`config.mk`:
```
export PLATFORM = ihp-sg13g2
export DESIGN_NAME = seq_parser_p
export DESIGN_NICKNAME = d
export VERILOG_FILES = /design/src/rtl/seq_parser_p.sv
export SDC_FILE = /design/constraint.sdc
export NUM_CORES = 2
export LEC_CHECK = 0
export BUFFER_PORTS_ARGS = -buffer_cell sg13g2_buf_2
export CORE_ASPECT_RATIO = 0.9
export CORE_UTILIZATION = 55
export CTS_CLUSTER_DIAMETER = 200
export DETAILED_ROUTE_END_ITERATION = 6
export GPL_ROUTABILITY_DRIVEN = 1
export HOLD_SLACK_MARGIN = 0.15
export PLACE_DENSITY = 0.79
export SLEW_MARGIN = 20
export SYNTH_ARGS = -nofsm -noshare
export SYNTH_HDL_FRONTEND = slang
export SYNTH_SLANG_ARGS = --single-unit
```
`constraint.sdc`:
```
create_clock -name clk -period 14.6 [get_ports clk]
set_input_delay 2.92 -clock clk [delete_from_list [all_inputs] [get_ports clk]]
set_output_delay 2.92 -clock clk [all_outputs]
set_load 0.05 [all_outputs]
```
`src/rtl/seq_parser_p.sv`:
```
// Packs input words into fixed-size byte messages and queues them; optional drop counter via SEQ_PARSER_LOSTCNT_EN.
// Latency: the message appears on dataOut one cycle after its last beat. Input is never backpressured.
// Backpressure: a full queue drops the completed message and pulses packetLost, unless a pop lands on the same edge.

module seq_parser_p_fifo #(
    parameter int W     = 8,
    parameter int DEPTH = 2
) (
    input  logic         clk,
    input  logic         reset_b,
    input  logic         push,
    input  logic [W-1:0] pushData,
    input  logic         pop,
    output logic [W-1:0] head,
    output logic         full,
    output logic         empty
);
    localparam int AW = (DEPTH > 1) ? $clog2(DEPTH) : 1;

    logic [W-1:0]  mem [DEPTH];
    logic [AW-1:0] wrPtr;
    logic [AW-1:0] rdPtr;
    logic [AW:0]   count;

    assign full  = (count == (AW+1)'(DEPTH));
    assign empty = (count == '0);
    assign head  = mem[rdPtr];

    // A push while full is legal when a pop happens on the same edge.
    always_ff @(posedge clk or posedge reset_b) begin
        if (reset_b) begin
            wrPtr <= '0;
            rdPtr <= '0;
            count <= '0;
        end else begin
            if (push) wrPtr <= wrPtr + 1'b1;
            if (pop)  rdPtr <= rdPtr + 1'b1;
            case ({push, pop})
                2'b10:   count <= count + 1'b1;
                2'b01:   count <= count - 1'b1;
                default: count <= count;
            endcase
        end
    end

    always_ff @(posedge clk) begin
        if (push) mem[wrPtr] <= pushData;
    end
endmodule

module seq_parser_p #(
    parameter int IN_W      = 32,
    parameter int OUT_BYTES = 37,
    parameter int DEPTH     = 2
) (
    input  logic                               clk,
    input  logic                               reset_b,
    input  logic [IN_W-1:0]                    dataIn,
    input  logic                               dataIn_val,
    output logic                               dataIn_ready,
    input  logic                               dataIN_last,
    output logic [0:OUT_BYTES*8-1]             dataOut,
    output logic [$clog2(OUT_BYTES+1)-1:0]     dataOut_len,
    output logic                               dataOut_val,
    input  logic                               dataOut_ready,
    output logic                               packetLost
`ifdef SEQ_PARSER_LOSTCNT_EN
    ,
    output logic [15:0]                        lostCount
`endif
);
    localparam int NB = IN_W / 8;
    localparam int LW = $clog2(OUT_BYTES + 1);
    localparam int IW = (OUT_BYTES > 1) ? $clog2(OUT_BYTES) : 1;
    localparam int MW = OUT_BYTES * 8;
    localparam int EW = LW + MW;

    logic [7:0]    asmBuf  [OUT_BYTES];
    logic [7:0]    asmNext [OUT_BYTES];
    logic [LW-1:0] bytePtr;
    logic [LW-1:0] ptrNext;
    logic [0:MW-1] msgData;
    logic [0:MW-1] headData;
    logic [LW-1:0] headLen;
    logic [EW-1:0] head;
    logic          accept;
    logic          done;
    logic          pop;
    logic          push;
    logic          lost;
    logic          fifoFull;
    logic          fifoEmpty;

    assign dataIn_ready = !reset_b;
    assign accept       = dataIn_val && dataIn_ready;
    assign done         = accept && dataIN_last;
    assign dataOut_val  = !fifoEmpty;
    assign pop          = dataOut_val && dataOut_ready;
    assign push         = done && (!fifoFull || pop);
    assign lost         = done && fifoFull && !pop;

    // Merge the current beat into the buffer; bytes beyond OUT_BYTES fall off.
    always_comb begin
        int idx;
        asmNext = asmBuf;
        ptrNext = bytePtr;
        msgData = '0;
        idx     = 0;
        if (accept) begin
            for (int i = 0; i < NB; i++) begin
                idx = int'(bytePtr) + i;
                if (idx < OUT_BYTES) asmNext[IW'(idx)] = dataIn[IN_W-1-8*i -: 8];
            end
            if (int'(bytePtr) + NB >= OUT_BYTES) ptrNext = LW'(OUT_BYTES);
            else                                 ptrNext = bytePtr + LW'(NB);
        end
        for (int k = 0; k < OUT_BYTES; k++) msgData[8*k +: 8] = asmNext[k];
    end

    always_ff @(posedge clk or posedge reset_b) begin
        if (reset_b) begin
            for (int k = 0; k < OUT_BYTES; k++) asmBuf[k] <= '0;
            bytePtr    <= '0;
            packetLost <= 1'b0;
        end else begin
            packetLost <= lost;
            if (accept) begin
                if (dataIN_last) begin
                    for (int k = 0; k < OUT_BYTES; k++) asmBuf[k] <= '0;
                    bytePtr <= '0;
                end else begin
                    asmBuf  <= asmNext;
                    bytePtr <= ptrNext;
                end
            end
        end
    end

    seq_parser_p_fifo #(.W(EW), .DEPTH(DEPTH)) msgFifo (
        .clk      (clk),
        .reset_b  (reset_b),
        .push     (push),
        .pushData ({ptrNext, msgData}),
        .pop      (pop),
        .head     (head),
        .full     (fifoFull),
        .empty    (fifoEmpty)
    );

    assign headLen     = head[EW-1 -: LW];
    assign headData    = head[MW-1:0];
    // Stale FIFO storage is masked so an empty queue presents zeros.
    assign dataOut     = dataOut_val ? headData : '0;
    assign dataOut_len = dataOut_val ? headLen  : '0;

`ifdef SEQ_PARSER_LOSTCNT_EN
    always_ff @(posedge clk or posedge reset_b) begin
        if (reset_b)                                  lostCount <= '0;
        else if (packetLost && lostCount != 16'hFFFF) lostCount <= lostCount + 16'd1;
    end
`endif
endmodule

```
==> reports/results.ini <==
[worst_hold_path]
hold_path.startpoint = msgFifo.mem[1][213]$_DFFE_PP_
hp-class = reg -> reg
holdPathStages = 2

[layout]
utilization_pct = 63.3
most-common-layout-cells = 911 x dfrbpq_1, 753 x nand2_1, 747 x buf_1, 607 x o21ai_1, 604 x tiehi
syn2layout_area_growth_pct = 14.4
antenna_cells = 0
layout-drive-gt1-share_pct = 7.86
nNetsFinal = 6945
layout.cells.most_common = dfrbpq_1
layout.cells.non_filler = 6921
multi_input_area_sq_um = 40600
seqCellArea_sq_um = 44600
num-fill-cells = 8238

[sta]
finClkSkew_ns = 0.0203
hold_violations = 0
tightest_slew_ns = 1.16
fmaxAchievable_mhz = 159
finalCritPeriodShare_pct = 43.1
slew_headroom_pct = 53.6
setup_tns_ns = 0
drv_slew = 0
fin_crit_ns = 6.29
hold_ws_ns = 0.281
rsz0062_at_grt = false
setup_viol = 0
drv_fanout = 1

[routing]
drt_iter0_drc = 4827
vias = 47900
wl_per_cell_um = 37.3
postRouteAntennaNets = 0
drc = 0
via_per_inst = 6.92
dr.pass1.iters = 5
wl_um = 258000

[worst_setup_path]
critPathCaptureType = primary output
required_ns = 11.68
crit_top_cell = buf_2
critPathTopFamily = buffers and inverters
slowest_delay_ns = 0.20
critPathMaxFanout = 6
path_class = in -> out
r2r_start = bytePtr[0]$_DFFE_PP0P_
start_kind = input pin
crit_start = reset_b
worst-path-buf-inv = 3
critPathArrivalTime_ns = 3.37
ff2ff_path_depth = 9
cp.depth = 3
cp_cell_sequence = buf_2, inv_1, buf_2
crit_path_top_delay_cell = buf_2

[die]
nWellTaps = 0
dieHeight_um = 426
ios = 342
coreArea_sq_um = 169000
die_area_sq_um = 200000
dieWidth_um = 470
rows = 103
start_util_pct = 55.3

[clock_network]
clk_latency_ns = 0.42
cts_made_buffers = 163
clkSlewWorstSetupHoldPaths_ns = 0.02
cts_sinks = 911
cts.htree.levels = 5
cts_setup_buffers = 0
cts_tree = built
hold_buffers = 0
cts_resized = 0
cts_buffer_depth = 4
cts-root-buf = buf_16

[status]
violations = fanout limit
status = finished with violations

[synthesis]
synthCells = 5709
synth_top_flop_cell = dfrbpq_1
syn_avg_cell_area_sq_um = 16.4
synth_warnings = 1
netlist-cell-type-count = 38
ys_ff_latch = 911
yosysSeqAreaShare_pct = 47.7
netlist_area_sq_um = 93500

[power]
p_comb_share_pct = 20.6
swShare_pct = 24.9
ir_drop_v = 0.00217
power_density_nw_per_um2 = 80.0
intPower_mw = 6.43
p_leak_nw = 4580
pwr-share-seq_pct = 49.1
finalPower_mw = 8.56
pwr-share-clk_pct = 30.3
switchingPower_mw = 2.13

[placement]
port_buffers = 341
dp.cells = 6743
routabilityCongestion = 0.700
hpwl_um = 199000

[global_routing]
antenna_found_initial = 0
track_usage_pct = 16.0
grt_pass1_wl_um = 369000
grt_max_degree = 17
grt_pass1_vias = 45800
gr-total-overflow = 0

[run]
cap_violations = 0

==> worst reg2reg max path, delay by kind of cell, from the launching register on <==
kind / cells / stage delay (ns)
simple gates: 2 / 0.98
compound gates: 3 / 0.69
buf+inv: 4 / 0.99
flops: 1 / 0.29
==> layer usage <==
metal	global-route usage, %	share of wire (%)	vias up	routed length [um]
Metal3	25.9	44	3385	113000
Metal1	-	-	22200	-
Metal2	35.2	42	21800	109000
Metal4	2.91	11	531	28900
Metal5	1.11	3.0	-	7760
==> sequential cells by signal (all words and copies together) (netlist names) <==
register,flops
msgFifo.wrPtr,1
msgFifo.count,2
bytePtr,6
msgFifo.mem,604
packetLost,1
asmBuf,296
msgFifo.rdPtr,1
==> Yosys cell counts, types with 29 or more instances <==
cell type | n | area share, %
buf_2 | 205 | 2.0
nor3_1 | 47 | 0.46
buf_8 | 78 | 2.0
nand3_1 | 92 | 0.89
buf_1 | 244 | 1.9
a21o_1 | 170 | 2.3
and2_1 | 169 | 1.6
nor2b_1 | 57 | 0.55
o21ai_1 | 607 | 5.9
nor4_1 | 97 | 1.1
a21oi_1 | 492 | 4.8
nand2b_1 | 343 | 3.3
nor2_1 | 266 | 2.1
a221oi_1 | 149 | 2.3
dfrbpq_1 | 911 | 48
or2_1 | 29 | 0.28
a22oi_1 | 149 | 1.7
nand2_1 | 753 | 5.8
buf_4 | 127 | 2.0
mux2_1 | 433 | 8.4
inv_1 | 148 | 0.86
nand4_1 | 45 | 0.52
==> power by group through the flow <==
stage	Clock (mW)	Combinational, mW	Sequential [mW]
3_3_place_gp	0	1.68	4.21
2_1_floorplan	0	1.28	4.17
3_5_place_dp	0	1.72	4.22
5_1_grt	2.68	1.89	4.23
4_1_cts	2.59	1.74	4.20
6_report	2.60	1.76	4.20
==> metrics by stage <==
step	setup slack (ns)	instance area, sq um
2_1_floorplan	4.29	97900
3_3_place_gp	8.31	99000
3_5_place_dp	8.30	99000
4_1_cts	8.30	107000
5_1_grt	8.28	107000
6_report	8.31	107000
==> area by class of cell <==
type,instances,area share [%]
Tie cell,604,4.10
Timing Repair Buffer,1088,7.96
Multi-Input combinational cell,3990,38.0
Inverter,150,0.766
Sequential cell,911,41.7
Clock buffer,177,7.50
Clock inverter,1,0.00509
==> logic make-up after synthesis <==
group,count (synthesis),synth area share (%)
simple gates,1986,18.0
compound gates,1568,17.0
flops,911,47.7
buf+inv,807,8.84
mux,433,8.40
xor+xnor,3,0.0466
other cells,1,0.00776
==> worst paths after layout <==
path	to	slack, ns
max	dataIn_ready	8.31
min	msgFifo.mem[1][213]$_DFFE_PP_	0.28
max reg2reg	asmBuf[148]$_DFFE_PP0P_	11.55
min reg2reg	msgFifo.mem[1][213]$_DFFE_PP_	0.28
max in group asynchronous	asmBuf[139]$_DFFE_PP0P_	9.84
min in group asynchronous	asmBuf[0]$_DFFE_PP0P_	2.92
Note: power is estimated with default switching activity, not from simulation.
